==> config.mk <==
export PLATFORM = ihp-sg13g2
export DESIGN_NAME = mdu_iter
export DESIGN_NICKNAME = d
export VERILOG_FILES = /design/src/rtl/mdu_iter.sv
export SDC_FILE = /design/constraint.sdc
export NUM_CORES = 1
export LEC_CHECK = 0
export ABC_CLOCK_PERIOD_IN_PS = 2200
export BUFFER_PORTS_ARGS = -buffer_cell sg13g2_buf_2
export CAP_MARGIN = 20
export CELL_PAD_IN_SITES_DETAIL_PLACEMENT = 1
export CELL_PAD_IN_SITES_GLOBAL_PLACEMENT = 2
export CORE_MARGIN = 22
export CORE_UTILIZATION = 34
export DETAILED_ROUTE_END_ITERATION = 16
export GPL_ROUTABILITY_DRIVEN = 0
export PLACE_DENSITY = 0.76
export SYNTH_ARGS = -nofsm -noshare
export SYNTH_HDL_FRONTEND = slang
export SYNTH_SLANG_ARGS = --single-unit
==> constraint.sdc <==
create_clock -name CLK -period 2.2 [get_ports CLK]
set_input_delay 0.22 -clock CLK [delete_from_list [all_inputs] [get_ports CLK]]
set_output_delay 0.22 -clock CLK [all_outputs]
set_load 0.02 [all_outputs]
==> src/rtl/mdu_iter.sv <==
// Iterative multiply/divide unit: one radix-2 step per cycle, HI/LO result registers.
// Signed MULT/DIV selected by OP[0] only when MDU_SIGNED_EN is defined.
module mdu_iter #(
    parameter int WL = 32
) (
    input  logic          CLK,
    input  logic          RST,
    input  logic          START,
    input  logic [1:0]    OP,
    input  logic [WL-1:0] SrcA,
    input  logic [WL-1:0] SrcB,
    input  logic          HILO_WE,
    input  logic          HILO_SEL,
    input  logic [WL-1:0] HILO_Din,
    output logic          BUSY,
    output logic          DONE,
    output logic [WL-1:0] HI,
    output logic [WL-1:0] LO
);

    localparam int CW = $clog2(WL);

    typedef enum logic [1:0] {
        IDLE,
        CALC,
        FIX,
        FIN
    } state_t;

    state_t        state_q;
    state_t        state_d;
    logic [CW-1:0] cnt_q;
    logic          is_div_q;
    logic [WL:0]   acc_hi_q;
    logic [WL-1:0] acc_lo_q;
    logic [WL-1:0] b_q;
    logic [WL-1:0] hi_q;
    logic [WL-1:0] lo_q;

    logic          accept;
    logic          last;
    logic [WL-1:0] a_mag;
    logic [WL-1:0] b_mag;
    logic [WL:0]   sum;
    logic [WL:0]   shifted;
    logic [WL:0]   diff;
    logic [WL:0]   hi_n;
    logic [WL-1:0] lo_n;
    logic [2*WL-1:0] prod;
    logic [WL-1:0] res_hi;
    logic [WL-1:0] res_lo;

    assign accept = START && (state_q == IDLE || state_q == FIN);
    assign last   = (cnt_q == CW'(WL - 1));
    assign BUSY   = (state_q == CALC) || (state_q == FIX);
    assign DONE   = (state_q == FIN);
    assign HI     = hi_q;
    assign LO     = lo_q;

`ifdef MDU_SIGNED_EN
    logic a_neg;
    logic b_neg;
    logic neg_q_q;
    logic neg_r_q;

    assign a_neg = OP[0] & SrcA[WL-1];
    assign b_neg = OP[0] & SrcB[WL-1];
    assign a_mag = a_neg ? -SrcA : SrcA;
    assign b_mag = b_neg ? -SrcB : SrcB;
`else
    logic op_unused;

    assign op_unused = OP[0];
    assign a_mag     = SrcA;
    assign b_mag     = SrcB;
`endif

    always_comb begin
        state_d = state_q;
        unique case (state_q)
            IDLE: if (START) state_d = CALC;
            CALC: if (last) state_d = FIX;
            FIX:  state_d = FIN;
            FIN:  state_d = START ? CALC : IDLE;
            default: state_d = IDLE;
        endcase
    end

    // Multiply keeps the multiplier in acc_lo and shifts the product in from the top;
    // divide shifts the dividend out of acc_lo and the quotient bits in at the bottom.
    always_comb begin
        sum     = acc_lo_q[0] ? acc_hi_q + {1'b0, b_q} : acc_hi_q;
        shifted = {acc_hi_q[WL-1:0], acc_lo_q[WL-1]};
        diff    = shifted - {1'b0, b_q};
        hi_n    = {1'b0, sum[WL:1]};
        lo_n    = {sum[0], acc_lo_q[WL-1:1]};
        if (is_div_q) begin
            if (!diff[WL]) begin
                hi_n = diff;
                lo_n = {acc_lo_q[WL-2:0], 1'b1};
            end else begin
                hi_n = shifted;
                lo_n = {acc_lo_q[WL-2:0], 1'b0};
            end
        end
    end

    assign prod = {acc_hi_q[WL-1:0], acc_lo_q};

    always_comb begin
        {res_hi, res_lo} = prod;
`ifdef MDU_SIGNED_EN
        if (!is_div_q) begin
            {res_hi, res_lo} = neg_q_q ? -prod : prod;
        end else begin
            res_lo = neg_q_q ? -acc_lo_q : acc_lo_q;
            res_hi = neg_r_q ? -acc_hi_q[WL-1:0] : acc_hi_q[WL-1:0];
        end
`endif
    end

    always_ff @(posedge CLK) begin
        if (RST) begin
            state_q  <= IDLE;
            cnt_q    <= '0;
            is_div_q <= 1'b0;
            acc_hi_q <= '0;
            acc_lo_q <= '0;
            b_q      <= '0;
            hi_q     <= '0;
            lo_q     <= '0;
`ifdef MDU_SIGNED_EN
            neg_q_q  <= 1'b0;
            neg_r_q  <= 1'b0;
`endif
        end else begin
            state_q <= state_d;
            if (accept) begin
                is_div_q <= OP[1];
                acc_hi_q <= '0;
                acc_lo_q <= a_mag;
                b_q      <= b_mag;
                cnt_q    <= '0;
`ifdef MDU_SIGNED_EN
                neg_q_q  <= a_neg ^ b_neg;
                neg_r_q  <= a_neg;
`endif
            end else if (state_q == CALC) begin
                acc_hi_q <= hi_n;
                acc_lo_q <= lo_n;
                cnt_q    <= cnt_q + CW'(1);
            end
            if (state_q == FIX) begin
                hi_q <= res_hi;
                lo_q <= res_lo;
            end
            // Direct writes only land when idle or in FIN, so they follow the result write.
            if (HILO_WE && !BUSY) begin
                if (HILO_SEL) hi_q <= HILO_Din;
                else          lo_q <= HILO_Din;
            end
        end
    end

endmodule

==> ihp-sg13g2_excerpts/config.mk <==
# Some lines of ihp-sg13g2/config.mk
# A value set with ?= is a default, which the design's own settings replace.
export DONT_USE_CELLS += \
sg13g2_lgcp_1 \
sg13g2_sighold \
sg13g2_slgcp_1 \
sg13g2_dfrbp_2
export CORE_MARGIN ?= 17.5
export PLACE_DENSITY ?= 0.65
export MIN_ROUTING_LAYER    ?= Metal2
export MAX_ROUTING_LAYER    ?= Metal5
==> ihp-sg13g2_excerpts/tech.lef <==
# Some lines of ihp-sg13g2/lef/sg13g2_tech.lef
LAYER Metal2
  TYPE ROUTING ;
  DIRECTION VERTICAL ;
  PITCH 0.48 ;
  WIDTH 0.20 ;
END Metal2
LAYER Metal3
  TYPE ROUTING ;
  DIRECTION HORIZONTAL ;
  PITCH 0.42 ;
  WIDTH 0.20 ;
END Metal3
LAYER Metal4
  TYPE ROUTING ;
  DIRECTION VERTICAL ;
  PITCH 0.48 ;
  WIDTH 0.20 ;
END Metal4
LAYER Metal5
  TYPE ROUTING ;
  DIRECTION HORIZONTAL ;
  PITCH 0.42 ;
  WIDTH 0.20 ;
END Metal5
# Some lines of ihp-sg13g2/lef/sg13g2_stdcell.lef
SITE CoreSite
  CLASS CORE ;
  SIZE 0.48 BY 3.78 ;
END CoreSite
==> ihp-sg13g2_excerpts/setRC.tcl <==
# Some lines of ihp-sg13g2/setRC.tcl
# kohm/um and pF/um, for estimates until the routed wires are extracted.
set_layer_rc -layer Metal2 -resistance 2.53519E-03 -capacitance 1.69121E-04
set_layer_rc -layer Metal3 -resistance 1.54329E-03 -capacitance 1.82832E-04
set_layer_rc -layer Metal4 -resistance 6.31424E-04 -capacitance 1.66454E-04
set_layer_rc -layer Metal5 -resistance 6.84051E-04 -capacitance 8.57431E-05
set_wire_rc -signal -resistance 2.07259E-03 -capacitance 1.73072E-04
set_wire_rc -clock -resistance 2.48603E-03 -capacitance 1.44812E-04
==> ihp-sg13g2_excerpts/cells.lib <==
/* Excerpt of the cell library that the flow read, with its values unchanged. It holds, for a
   selection of cell families, the type with the most total area after synthesis (run 1). It also
   covers part of the worst setup path after synthesis (run 1). Some of that path's arcs have their
   delay table, in full. Everything else is left out. */
/* ihp-sg13g2/lib/sg13g2_stdcell_typ_1p20V_25C.lib */
library (sg13g2_stdcell_typ_1p20V_25C) {
  delay_model : table_lookup;
  capacitive_load_unit (1,pf);
  leakage_power_unit : "1pW";
  time_unit : "1ns";
  voltage_unit : "1V";
  nom_temperature : 25;
  nom_voltage : 1.2;
  operating_conditions (sg13g2_stdcell_typ_1p20V_25C) {
    process : 1;
    temperature : 25;
    voltage : 1.2;
  }
  lu_table_template (TIMING_DELAY_7x7ds1) {
    variable_1 : input_net_transition;
    variable_2 : total_output_net_capacitance;
  }
  cell (sg13g2_a21oi_1) {
    area : 9.072;
    cell_leakage_power : 114.477;
    pin (Y) {
      direction : "output";
      function : "!((A1*A2)+B1)";
      max_capacitance : 0.3;
    }
    pin (A1) {
      direction : "input";
      capacitance : 0.00301392;
    }
    pin (A2) {
      direction : "input";
      capacitance : 0.00304949;
    }
    pin (B1) {
      direction : "input";
      capacitance : 0.00287829;
    }
  }
  cell (sg13g2_buf_2) {
    area : 9.072;
    pin (X) {
      direction : "output";
      function : "A";
      max_capacitance : 0.6;
      timing () {
        related_pin : "A";
        timing_sense : positive_unate;
        timing_type : combinational;
        cell_rise (TIMING_DELAY_7x7ds1) {
          index_1 ("0.0186, 0.0966, 0.174, 0.3294, 0.6408, 1.263, 2.5074");
          index_2 ("0.001, 0.0468, 0.078, 0.1296, 0.216, 0.36, 0.6");
          values ( \
            "0.0560683, 0.126202, 0.169967, 0.241918, 0.362315, 0.562233, 0.895548", \
            "0.0935084, 0.164723, 0.20844, 0.280341, 0.400506, 0.601202, 0.934418", \
            "0.117733, 0.190429, 0.234213, 0.306203, 0.42641, 0.626761, 0.960431", \
            "0.152792, 0.229717, 0.272788, 0.344359, 0.46425, 0.664215, 0.997503", \
            "0.200937, 0.287749, 0.330368, 0.401223, 0.520785, 0.719891, 1.05289", \
            "0.26609, 0.368462, 0.411913, 0.48229, 0.601108, 0.800279, 1.13212", \
            "0.354724, 0.48041, 0.528316, 0.600564, 0.719995, 0.917843, 1.24889" \
          );
        }
      }
    }
    pin (A) {
      direction : "input";
      capacitance : 0.00261926;
    }
  }
  cell (sg13g2_dfrbpq_1) {
    area : 48.9888;
    cell_leakage_power : 510.516;
    pin (Q) {
      direction : "output";
      function : "IQ";
      max_capacitance : 0.3;
    }
    pin (CLK) {
      direction : "input";
      capacitance : 0.00276968;
    }
    pin (D) {
      direction : "input";
      capacitance : 0.00141962;
    }
    pin (RESET_B) {
      direction : "input";
      capacitance : 0.00508666;
    }
    ff (IQ,IQN) {
      clear : "RESET_B'";
      clocked_on : "CLK";
      next_state : "D";
    }
  }
  cell (sg13g2_nand2_1) {
    area : 7.2576;
    cell_leakage_power : 81.2456;
    pin (Y) {
      direction : "output";
      function : "!(A*B)";
      max_capacitance : 0.3;
    }
    pin (A) {
      direction : "input";
      capacitance : 0.00288593;
    }
    pin (B) {
      direction : "input";
      capacitance : 0.00297812;
    }
  }
  cell (sg13g2_o21ai_1) {
    area : 9.072;
    cell_leakage_power : 126.64;
    pin (Y) {
      direction : "output";
      function : "!((A1+A2)*B1)";
      max_capacitance : 0.3;
    }
    pin (A1) {
      direction : "input";
      capacitance : 0.00337155;
    }
    pin (A2) {
      direction : "input";
      capacitance : 0.0033406;
    }
    pin (B1) {
      direction : "input";
      capacitance : 0.00320963;
    }
  }
  cell (sg13g2_or3_1) {
    area : 12.7008;
    pin (X) {
      direction : "output";
      function : "(A+B+C)";
      max_capacitance : 0.3;
      timing () {
        related_pin : "B";
        timing_sense : positive_unate;
        timing_type : combinational;
        cell_rise (TIMING_DELAY_7x7ds1) {
          index_1 ("0.0186, 0.0966, 0.174, 0.3294, 0.6408, 1.263, 2.5074");
          index_2 ("0.001, 0.0234, 0.039, 0.0648, 0.108, 0.18, 0.3");
          values ( \
            "0.0619402, 0.128653, 0.172164, 0.243598, 0.363272, 0.562185, 0.893444", \
            "0.100845, 0.168181, 0.211721, 0.283231, 0.402853, 0.602032, 0.933461", \
            "0.126526, 0.195142, 0.23864, 0.310164, 0.429851, 0.628781, 0.960133", \
            "0.163857, 0.234807, 0.278529, 0.349822, 0.469597, 0.668609, 0.99984", \
            "0.215214, 0.293916, 0.336869, 0.407926, 0.527219, 0.72569, 1.05838", \
            "0.282335, 0.375686, 0.420568, 0.491051, 0.610327, 0.807465, 1.13818", \
            "0.368748, 0.485311, 0.533065, 0.603755, 0.722969, 0.921257, 1.25198" \
          );
        }
      }
    }
    pin (A) {
      direction : "input";
      capacitance : 0.00259423;
    }
    pin (B) {
      direction : "input";
      capacitance : 0.00252763;
    }
    pin (C) {
      direction : "input";
      capacitance : 0.00240308;
    }
  }
  cell (sg13g2_xnor2_1) {
    area : 14.5152;
    cell_leakage_power : 194.767;
    pin (Y) {
      direction : "output";
      function : "!(A^B)";
      max_capacitance : 0.3;
    }
    pin (A) {
      direction : "input";
      capacitance : 0.00562179;
    }
    pin (B) {
      direction : "input";
      capacitance : 0.00508831;
    }
  }
}
# == Word-level counts from Yosys, hierarchy flattened ==
# Cells that the tools add are included.
# classes
n_addsub,3
multipliers,0
div,0
n_lt_le_gt_ge,0
eq_ne,6
shift,0
n_mux,17
bitwise,0
n_reduce_logical,9
# ops
op,count
32-bit two-way mux,9
33-bit two-way mux,3
33-bit by 32-bit adder with 33-bit output,1
33-bit by 32-bit subtractor with 33-bit output,1
2-bit case mux with 4 select lines,1
"5-bit by 1-bit adder with 5-bit output, second input constant",1
"5-bit equality test, second input constant",1
"2-bit equality test, second input constant",2
2-bit two-way mux,2
"2-bit inequality test, second input constant",2
"2-bit by 1-bit equality test with 1-bit output, second input constant",1
1-bit logical AND,2
2-bit logical NOT,1
1-bit logical OR,2
1-bit two-way mux,2
2-bit AND reduction,1
2-bit nonzero test,1
2-bit OR reduction,1
1-bit logical NOT,1
# totals
register_bits,169
latchBits,0
ram_bits,0
mem_bits_ro,0
inputBits,103
output_inout_bits,66
wordCells,43
memories,0

# == Depth between registers and ports, before layout ==
# Gate-level depths: netlist (run 1).
# depth
depth_word,5
depth_mapped,18
ltp_nobuf,13

# == Worst setup path after synthesis (run 1) ==
# Ideal clock, no wire load.
# synth_path
path_type,register -> register
startpoint,register b_q[17]
endpoint,register acc_hi_q[27]
setup_ps,128
arrival_ps,2020
t_required_ps,2072
slack_ps,52
path_stages_with_launch,19
n_path_buf,6
synth_period_minus_slack_ps,2148
path_cell_list,dfrbpq_1 buf_2 buf_8 inv_4 a221oi_1 or4_1 buf_2 nand4_1 a221oi_1 nor2_2 a221oi_1 or3_1 buf_8 and2_1 buf_8 buf_16 nand4_1 xnor2_1 o21ai_1
# synth_between
elab_chain_cells,3
word_cells_on_any_way,5
cone_classes,add/sub (2); mux (3)
# synth_rtl
element,line,rtl
"start, declared",36,logic [WL-1:0] b_q;
"start signal, assigned",142,b_q <= b_mag;
33-bit by 32-bit adder with 33-bit output or 33-bit by 32-bit subtractor with 33-bit output (tied branches),"92, 94",
"33-bit two-way mux, on equally long branches","92, 98",
33-bit two-way mux *,97,if (is_div_q) begin
"end signal, assigned",149,acc_hi_q <= hi_n;
"end, declared",34,logic [WL:0] acc_hi_q;
# Every way passes the cells marked *; elsewhere a longest branch is shown, timed or not.
# A chain may end at the register's enable or synchronous reset.

# == Worst setup path in the final report (run 1) ==
# layout_path
startpoint,register acc_hi_q[17]
endpoint,register acc_hi_q[3]
# layout_between
elab_chain_cells,3
# layout_rtl
element,line,rtl
33-bit by 32-bit subtractor with 33-bit output,94,"diff = shifted - {1'b0, b_q};"
33-bit two-way mux,98,if (!diff[WL]) begin
33-bit two-way mux,97,
# Every way passes these cells.

# == The excerpt's cells in the synthesized netlist (run 1) ==
# synth_cells_by_type
cell_type,count,area_um2
dfrbpq_1,169,8279.1
nand2_1,339,2460.3
a21oi_1,177,1605.7
xnor2_1,87,1262.8
o21ai_1,133,1206.6
buf_2,31,281.2
or3_1,11,139.7
types not in the excerpt (34),851,8521.5
all cells,1798,23757.0

# == Slew, load and delay along the worst setup path after synthesis (run 1) ==
# Ideal clock, no wire load.
# synth_path_start
path_type,register -> register
launch_clock_arrival_ns,0.0000
# synth_arcs
cell_type,arc,edge_in_out,in_slew_ns,fanout,output_load_pF,cell_delay_ns,out_arrival_ns
dfrbpq_1,CLK to Q,rise to rise,0.0000,1,0.0027,0.1522,0.1522
buf_2,A to X,rise to rise,0.0235,3,0.0141,0.0786,0.2307
buf_8,A to X,rise to rise,0.0406,10,0.0414,0.0824,0.3132
inv_4,A to Y,rise to fall,0.0348,8,0.0262,0.0364,0.3496
a221oi_1,A2 to Y,fall to rise,0.0286,1,0.0026,0.1368,0.4864
or4_1,A to X,rise to rise,0.1030,1,0.0027,0.1182,0.6047
buf_2,A to X,rise to rise,0.0270,3,0.0094,0.0730,0.6776
nand4_1,C to Y,rise to fall,0.0316,1,0.0030,0.0990,0.7767
a221oi_1,B2 to Y,fall to rise,0.0800,3,0.0110,0.2196,0.9963
nor2_2,A to Y,rise to fall,0.2061,2,0.0081,0.0863,1.0826
a221oi_1,A1 to Y,fall to rise,0.0571,3,0.0090,0.1932,1.2758
or3_1,B to X,rise to rise,0.1817,1,0.0087,0.1520,1.4278
buf_8,A to X,rise to rise,0.0504,3,0.0169,0.0776,1.5054
and2_1,A to X,rise to rise,0.0235,1,0.0087,0.0920,1.5974
buf_8,A to X,rise to rise,0.0490,4,0.0261,0.0805,1.6779
buf_16,A to X,rise to rise,0.0278,10,0.0298,0.0662,1.7441
nand4_1,A to Y,rise to fall,0.0218,1,0.0051,0.0908,1.8348
xnor2_1,B to Y,fall to fall,0.0987,1,0.0032,0.1135,1.9484
o21ai_1,A2 to Y,fall to rise,0.0449,1,0.0014,0.0713,2.0197
# synth_path_end
arrival_ns,2.0197
t_required_ns,2.0717
slack_ns,0.0519

==> results.yml, run 1 <==
run_status:
  status: "finished, violations left"
  violations: "max-fanout violations, negative setup slack"
power_and_ir_drop:
  cellInternalPower_mw: 7.04
  ir_drop_mv: 6.07
  powerDensity_nw_per_um2: 299
  combPwrFrac: 0.137
  clkPwrFrac: 0.369
  p_switching_mw: 1.90
  leakagePower_nw: 2340
  switching_share: 0.212
  seqPwrFrac: 0.494
  p_total_mw: 8.94
detailed_routing:
  drtIter0Drc: 532
  dr_wl_metal4_um: 1010
  wl_per_cell_um: 27.5
  drt-total-wl_um: 66400
  firstDrtPassIters: 4
  wl_metal2_um: 34400
  wl_metal3_um: 31000
  post-route-drc-count: 0
  via_per_inst: 5.68
  ant_nets: 0
  vias: 13700
synth:
  synthCells: 1798
  synth_most_common_cell: "nand2_1"
  yosysTopAreaCell: "dfrbpq_1"
  synth_top_area_frac: 0.348
  synthTopCellsByArea: "dfrbpq_1 35%, nand2_1 10%, a21oi_1 6.8%, xnor2_1 5.3%, o21ai_1 5.1%"
  synth_cell_types: 41
  syn-cell-area_um2: 23800
  synthFlopType: "dfrbpq_1"
  yosysWarningCount: 1
  synth.top_cells.by_count: "339 x nand2_1, 177 x a21oi_1, 169 x dfrbpq_1"
  ys_seq_elements: 169
  syn_avg_cell_area_um2: 13.2
  seq_area_frac_synth: 0.348
clocking:
  cts-root-buf: "buf_8"
  numCtsBuffers: 49
  cts_sinks: 169
  cts_buffer_depth: 3
  cts-htree-levels: 5
  clkTransAtPathRegs_ps: 30
  clk_latency_ps: 390
  cts_tree: "built"
timing:
  rsz0062_at_grt: "true"
  worst_pin_slew_ps: 518
  worst_hold_slack_ps: 19.4
  finalCritPeriodShare: 1.12
  hold_viol_final: 0
  setup_viol: 33
  drv_fanout: 1
  finalCriticalPeriod_ps: 2460
  maxSlewViolCount: 0
  fin_skew_ps: 7.25
  fmax_ghz: 0.406
  setup_slack_ps: -261
  relSlewSlack: 0.793
critical_path:
  path_class: "reg2reg"
  crit_path_max_fanout: 8
  worst_ep_arrival_time_ps: 2700
  critPathCaptureType: "flop"
  worstPathRequired_ps: 2440
  cp-start-kind: "flop"
place:
  dp_hpwl_um: 53900
  dpl.cell_count: 2285
  io_buffers: 167
global_route:
  grt_max_degree: 17
  grt-ovfl-total: 0
  antenna_found_initial: 0
  first_global_vias: 14800
  top_usage_layer: "Metal2"
  grt.metal2_usage: 0.218
  grtUsagemetal3: 0.155
  grt_pass1_wl_um: 102000
  grt.total_usage: 0.0918
  metal4_usage: 0
finish:
  fillCellCount: 5210
  fin_nets: 2509
  multi_input_area_um2: 13200
  layout.cells.non_filler: 2413
  num_antenna_cells: 0
  area_growth_pct: 25.7
  regArea_um2: 8300
  drive_above_1_share: 0.133
  final_util: 0.434
die:
  design.die.area_um2: 95100
  core_um2: 68900
  die_h_um: 308
  nWellTaps: 0
  num_rows: 69
  start_util: 0.345
  die_w_um: 308
  pin_count: 169
hold_path:
  hp-class: "in2reg"
run:
  cap_violations: 0
[placed cells by master, fill, tap and decap left out, drive strengths merged, types with 20 or more instances in the layout]
master	n
nand3	83
nand2	341
inv	56
nor3	30
nor2	153
a22oi	67
a221oi	31
a21oi	181
and2	22
dlygate4sd3	43
buf	610
tiehi	169
mux2	35
a21o	24
nor2b	20
o21ai	133
nand4	25
nand2b	43
xnor2	87
dfrbpq	169
[worst paths after layout]
| path | from | to | slack, ps | cells past startpoint |
|---|---|---|---|---|
| worst max-delay path | acc_hi_q[17]$_SDFFE_PP0P_ | acc_hi_q[3]$_SDFFE_PP0P_ | -260 | 14 |
| worst min-delay path | SrcB[10] | b_q[10]$_SDFFE_PP0P_ | 20 | 3 |
| worst max register to register | acc_hi_q[17]$_SDFFE_PP0P_ | acc_hi_q[3]$_SDFFE_PP0P_ | -260 | 14 |
| worst min register to register | acc_hi_q[32]$_SDFFE_PP0P_ | acc_hi_q[32]$_SDFFE_PP0P_ | 330 | 2 |
[critical path, cell delays in order, from the launching register on]
cell and delay [ps]:
dfrbpq_1 220, buf_1 120, nor2b_1 110, nor2_1 110, or4_1 150, nand4_1 160
a221oi_1 310, nor2_2 110, a221oi_1 220, or3_1 190, and2_2 160, buf_8 110
nand3b_1 100, xor2_1 120, o21ai_1 130
[state kept, by name, indices dropped and copies added, names as in the netlist]
name      cells
is_div_q      1
b_q          32
LO           32
acc_hi_q     33
cnt_q         5
state_q       2
HI           32
acc_lo_q     32
[layout make-up]
type | count | share of cell area
clock buffers | 49 | 0.0503
clock inverters | 9 | 0.00164
inverters | 47 | 0.00899
multi-input cells | 1366 | 0.442
flip-flops and latches | 169 | 0.278
tie cells | 169 | 0.0411
repair buffers | 604 | 0.178
[power groups by stage]
stage | logic [mW] | registers [mW] | clock network [mW]
floorplan | 0.730 | 4.44 | 0
detailed placement | 1.11 | 4.45 | 0
global route | 1.36 | 4.43 | 3.50
global placement | 1.09 | 4.45 | 0
finish | 1.22 | 4.42 | 3.30
CTS | 1.22 | 4.42 | 3.35
[routing by layer]
| layer | vias up | share of wire |
|---|---|---|
| Metal1 | 7256 | - |
| Metal2 | 6285 | 0.52 |
| Metal3 | 175 | 0.47 |
| Metal4 | 0 | 0.015 |
| Metal5 | - | 0 |
[logic make-up (layout without fill, tap and decap cells)]
family | after synthesis | after routing | synth area share
and+or+nand+nor | 789 | 789 | 0.278
AOI/OAI and AO/OA | 436 | 436 | 0.183
buffers and inverters | 262 | 709 | 0.0988
DFF | 169 | 169 | 0.348
xor gates and xnor gates | 106 | 106 | 0.0648
muxes | 35 | 35 | 0.0267
other | 1 | 169 | 0.000305
[per-stage QoR]
| stage | setup TNS (ps) | instance area (µm²) | setup slack [ps] |
|---|---|---|---|
| floorplan | 0 | 25000 | 51.9 |
| global placement | -3580 | 27200 | -206 |
| detailed placement | -6480 | 27200 | -276 |
| CTS | -5200 | 29700 | -214 |
| global route | -12820 | 29900 | -464 |
| finish | -5950 | 29900 | -261 |
[what timing repair did]
action	4_1_cts	5_1_grt
resized for setup	28	24
pin swaps	34	33
setup buffers	20	9
gates cloned	0	0
endpoints found under the setup margin	33	33
hold buffers	41	2
hold endpoints to repair	41	2
Note: power is estimated with default switching activity, not from simulation.
==> inputs of run 2 (changes only) <==
--- a/config.mk
+++ b/config.mk
@@ -5,13 +5,14 @@
 export SDC_FILE = /design/constraint.sdc
 export NUM_CORES = 1
 export LEC_CHECK = 0
-export ABC_CLOCK_PERIOD_IN_PS = 2200
+export ABC_CLOCK_PERIOD_IN_PS = 2150
 export BUFFER_PORTS_ARGS = -buffer_cell sg13g2_buf_2
 export CAP_MARGIN = 20
 export CELL_PAD_IN_SITES_DETAIL_PLACEMENT = 1
 export CELL_PAD_IN_SITES_GLOBAL_PLACEMENT = 2
 export CORE_MARGIN = 22
 export CORE_UTILIZATION = 34
+export CTS_CLUSTER_DIAMETER = 40
 export DETAILED_ROUTE_END_ITERATION = 16
 export GPL_ROUTABILITY_DRIVEN = 0
 export PLACE_DENSITY = 0.76
==> constraint.sdc (replaced) <==
create_clock -name CLK -period 2.15 [get_ports CLK]
set_input_delay 0.215 -clock CLK [delete_from_list [all_inputs] [get_ports CLK]]
set_output_delay 0.215 -clock CLK [all_outputs]
set_load 0.02 [all_outputs]
==> run 2 against run 1 <==
Compared with the run above: the run still ends with max-fanout violations, negative setup slack unresolved; worst hold slack improved by 17 ps; setup slack better by 17 ps; clock-buffer cell count did not move; sequential share of layout area down 0.71 points; via count is 3.0% higher; largest power group unchanged; die area is the same; highest routed layer is now Metal5; total power up 3.3%; non-clock buffer count grew 67; first-iteration DRC count grew 18%; clock power up 3%; sequential cell count is the same.
==> results.yml, run 2 (same netlist as run 1, synthesis figures left out) <==
timing:
  fmax_ghz: 0.418
  maxSlewViolCount: 0
  finalCriticalPeriod_ps: 2390
  relSlewSlack: 0.831
  finalCritPeriodShare: 1.11
  rsz0062_at_grt: "true"
  drv_fanout: 1
  fin_skew_ps: 11.4
  setup-tns-final_ps: -5670
  setup_slack_ps: -245
  hold_viol_final: 0
  worst_pin_slew_ps: 424
  setup_viol: 32
critical_path:
  path_cells: "nand2b_2 > nand4_1 > buf_1 > nor3_1 > a22oi_1 > nand4_1 > a221oi_1 > nor2_2 > a221oi_1 > or3_1 > buf_8 > buf_8 > nand3_1 > xnor2_1 > a22oi_1 > nand3_1"
  critPathMaxStageDelay_ps: 290
  cp-start-kind: "flop"
  crit_path_max_fanout: 8
  worstPathRequired_ps: 2410
  critPathCaptureType: "flop"
  cp_slowest_cell: "a221oi_1"
  path_class: "reg2reg"
  worst_ep_arrival_time_ps: 2650
detailed_routing:
  post-route-drc-count: 0
  vias: 14100
  ant_nets: 0
  drt-total-wl_um: 68900
  drtIter0Drc: 630
  firstDrtPassIters: 7
  wl_per_cell_um: 27.8
  via_per_inst: 5.70
die:
  start_util: 0.345
  die_w_um: 308
  die_h_um: 308
  nWellTaps: 0
  pin_count: 169
  design.die.area_um2: 95100
  core_um2: 68900
  num_rows: 69
run:
  cap_violations: 0
clocking:
  cts-htree-levels: 5
  cts-root-buf: "buf_8"
  cts_sinks: 169
  cts_tree: "built"
  clk_latency_ps: 390
  numCtsBuffers: 49
  cts_buffer_depth: 3
  clkTransAtPathRegs_ps: 30
finish:
  layout.cells.non_filler: 2480
  largest_reg_flops: 33
  final_common_cell: "buf_1"
  drive_above_1_share: 0.139
  final_util: 0.446
  final_cell_mix: "392 x buf_1, 334 x nand2_1, 205 x buf_2"
  num_antenna_cells: 0
  area_growth_pct: 29.1
  regMostFlops: "acc_hi_q"
  fillCellCount: 5125
  fin_nets: 2576
power_and_ir_drop:
  p_total_mw: 9.24
  leakagePower_nw: 2300
  ir_drop_mv: 15.1
  powerDensity_nw_per_um2: 301
global_route:
  grt.total_usage: 0.0948
  grt_pass1_wl_um: 105000
  grt-ovfl-total: 0
  antenna_found_initial: 0
  grt_max_degree: 17
  first_global_vias: 15100
place:
  io_buffers: 167
  dp_hpwl_um: 55300
  dpl.cell_count: 2313
run_status:
  status: "finished, violations left"
  violations: "max-fanout violations, negative setup slack"
hold_path:
  hp-class: "in2reg"
-- run 2: cell types whose count changed in the layout (fill, tap and decap cells not counted), moves of 3 or more --
cell           delta
dfrbpq_1          -4
buf_8             +7
a21oi_1           -3
dfrbpq_2          +4
dlygate4sd3_1     +9
a21oi_2           +3
buf_1            +49
-- run 2: final cells by class --
class / count / area [µm²] / share of cell area
inverters: 47 / 269 / 0.00875
flip-flops and latches: 169 / 8310 / 0.271
multi-input cells: 1366 / 13200 / 0.432
tie cells: 169 / 1230 / 0.0400
clock buffers: 49 / 1500 / 0.0490
repair buffers: 671 / 6080 / 0.198
clock inverters: 9 / 49.0 / 0.00160
-- run 2: critical path: cells and delay by family, from the launching register on --
| kind | cells | cell delay [ps] |
|---|---|---|
| simple gates | 8 | 900 |
| compound gates | 4 | 790 |
| buf+inv | 3 | 280 |
| flops | 1 | 200 |
| xor+xnor | 1 | 110 |
-- run 2: layer usage --
metal	wire length, µm	up-vias	track usage	share of wire
Metal2	35900	6526	0.227	0.52
Metal4	1240	2	0.000953	0.018
Metal5	7	-	0	0.00010
Metal3	31700	215	0.158	0.46
Metal1	-	7389	-	-
-- run 2: path summary, 6_finish.rpt --
check                           slack [ps]  cells past startpoint                      start                        end
worst min-delay path                    40                      3                    SrcB[3]        b_q[3]$_SDFFE_PP0P_
worst max-delay path                  -240                     16  acc_hi_q[14]$_SDFFE_PP0P_  acc_hi_q[23]$_SDFFE_PP0P_
worst min register to register         330                      2  acc_lo_q[28]$_SDFFE_PP0P_  acc_lo_q[28]$_SDFFE_PP0P_
worst max register to register        -240                     16  acc_hi_q[14]$_SDFFE_PP0P_  acc_hi_q[23]$_SDFFE_PP0P_
-- run 2: report_power, final --
part	switching (mW)	total (mW)	internal (mW)
clock	1.17	3.40	2.23
sequential	0.0830	4.52	4.44
combinational	0.740	1.32	0.577
-- run 2: through the flow --
stage               setup slack [ps]  cell area (µm²)  hold WS (ps)
CTS                             -207            30500          1.96
floorplan                       1.94            25000           288
detailed placement              -390            27400           323
global route                    -423            30700          12.5
finish                          -245            30700          36.2
global placement                -249            27400           315
-- run 2: timing repair --
action                     4_1_cts  5_1_grt
pin swaps                       71       38
hold endpoints to repair        52        0
gates resized for setup         62       15
hold buffers                    52        0
setup buffers                   47       14
setup endpoints to repair       33       33
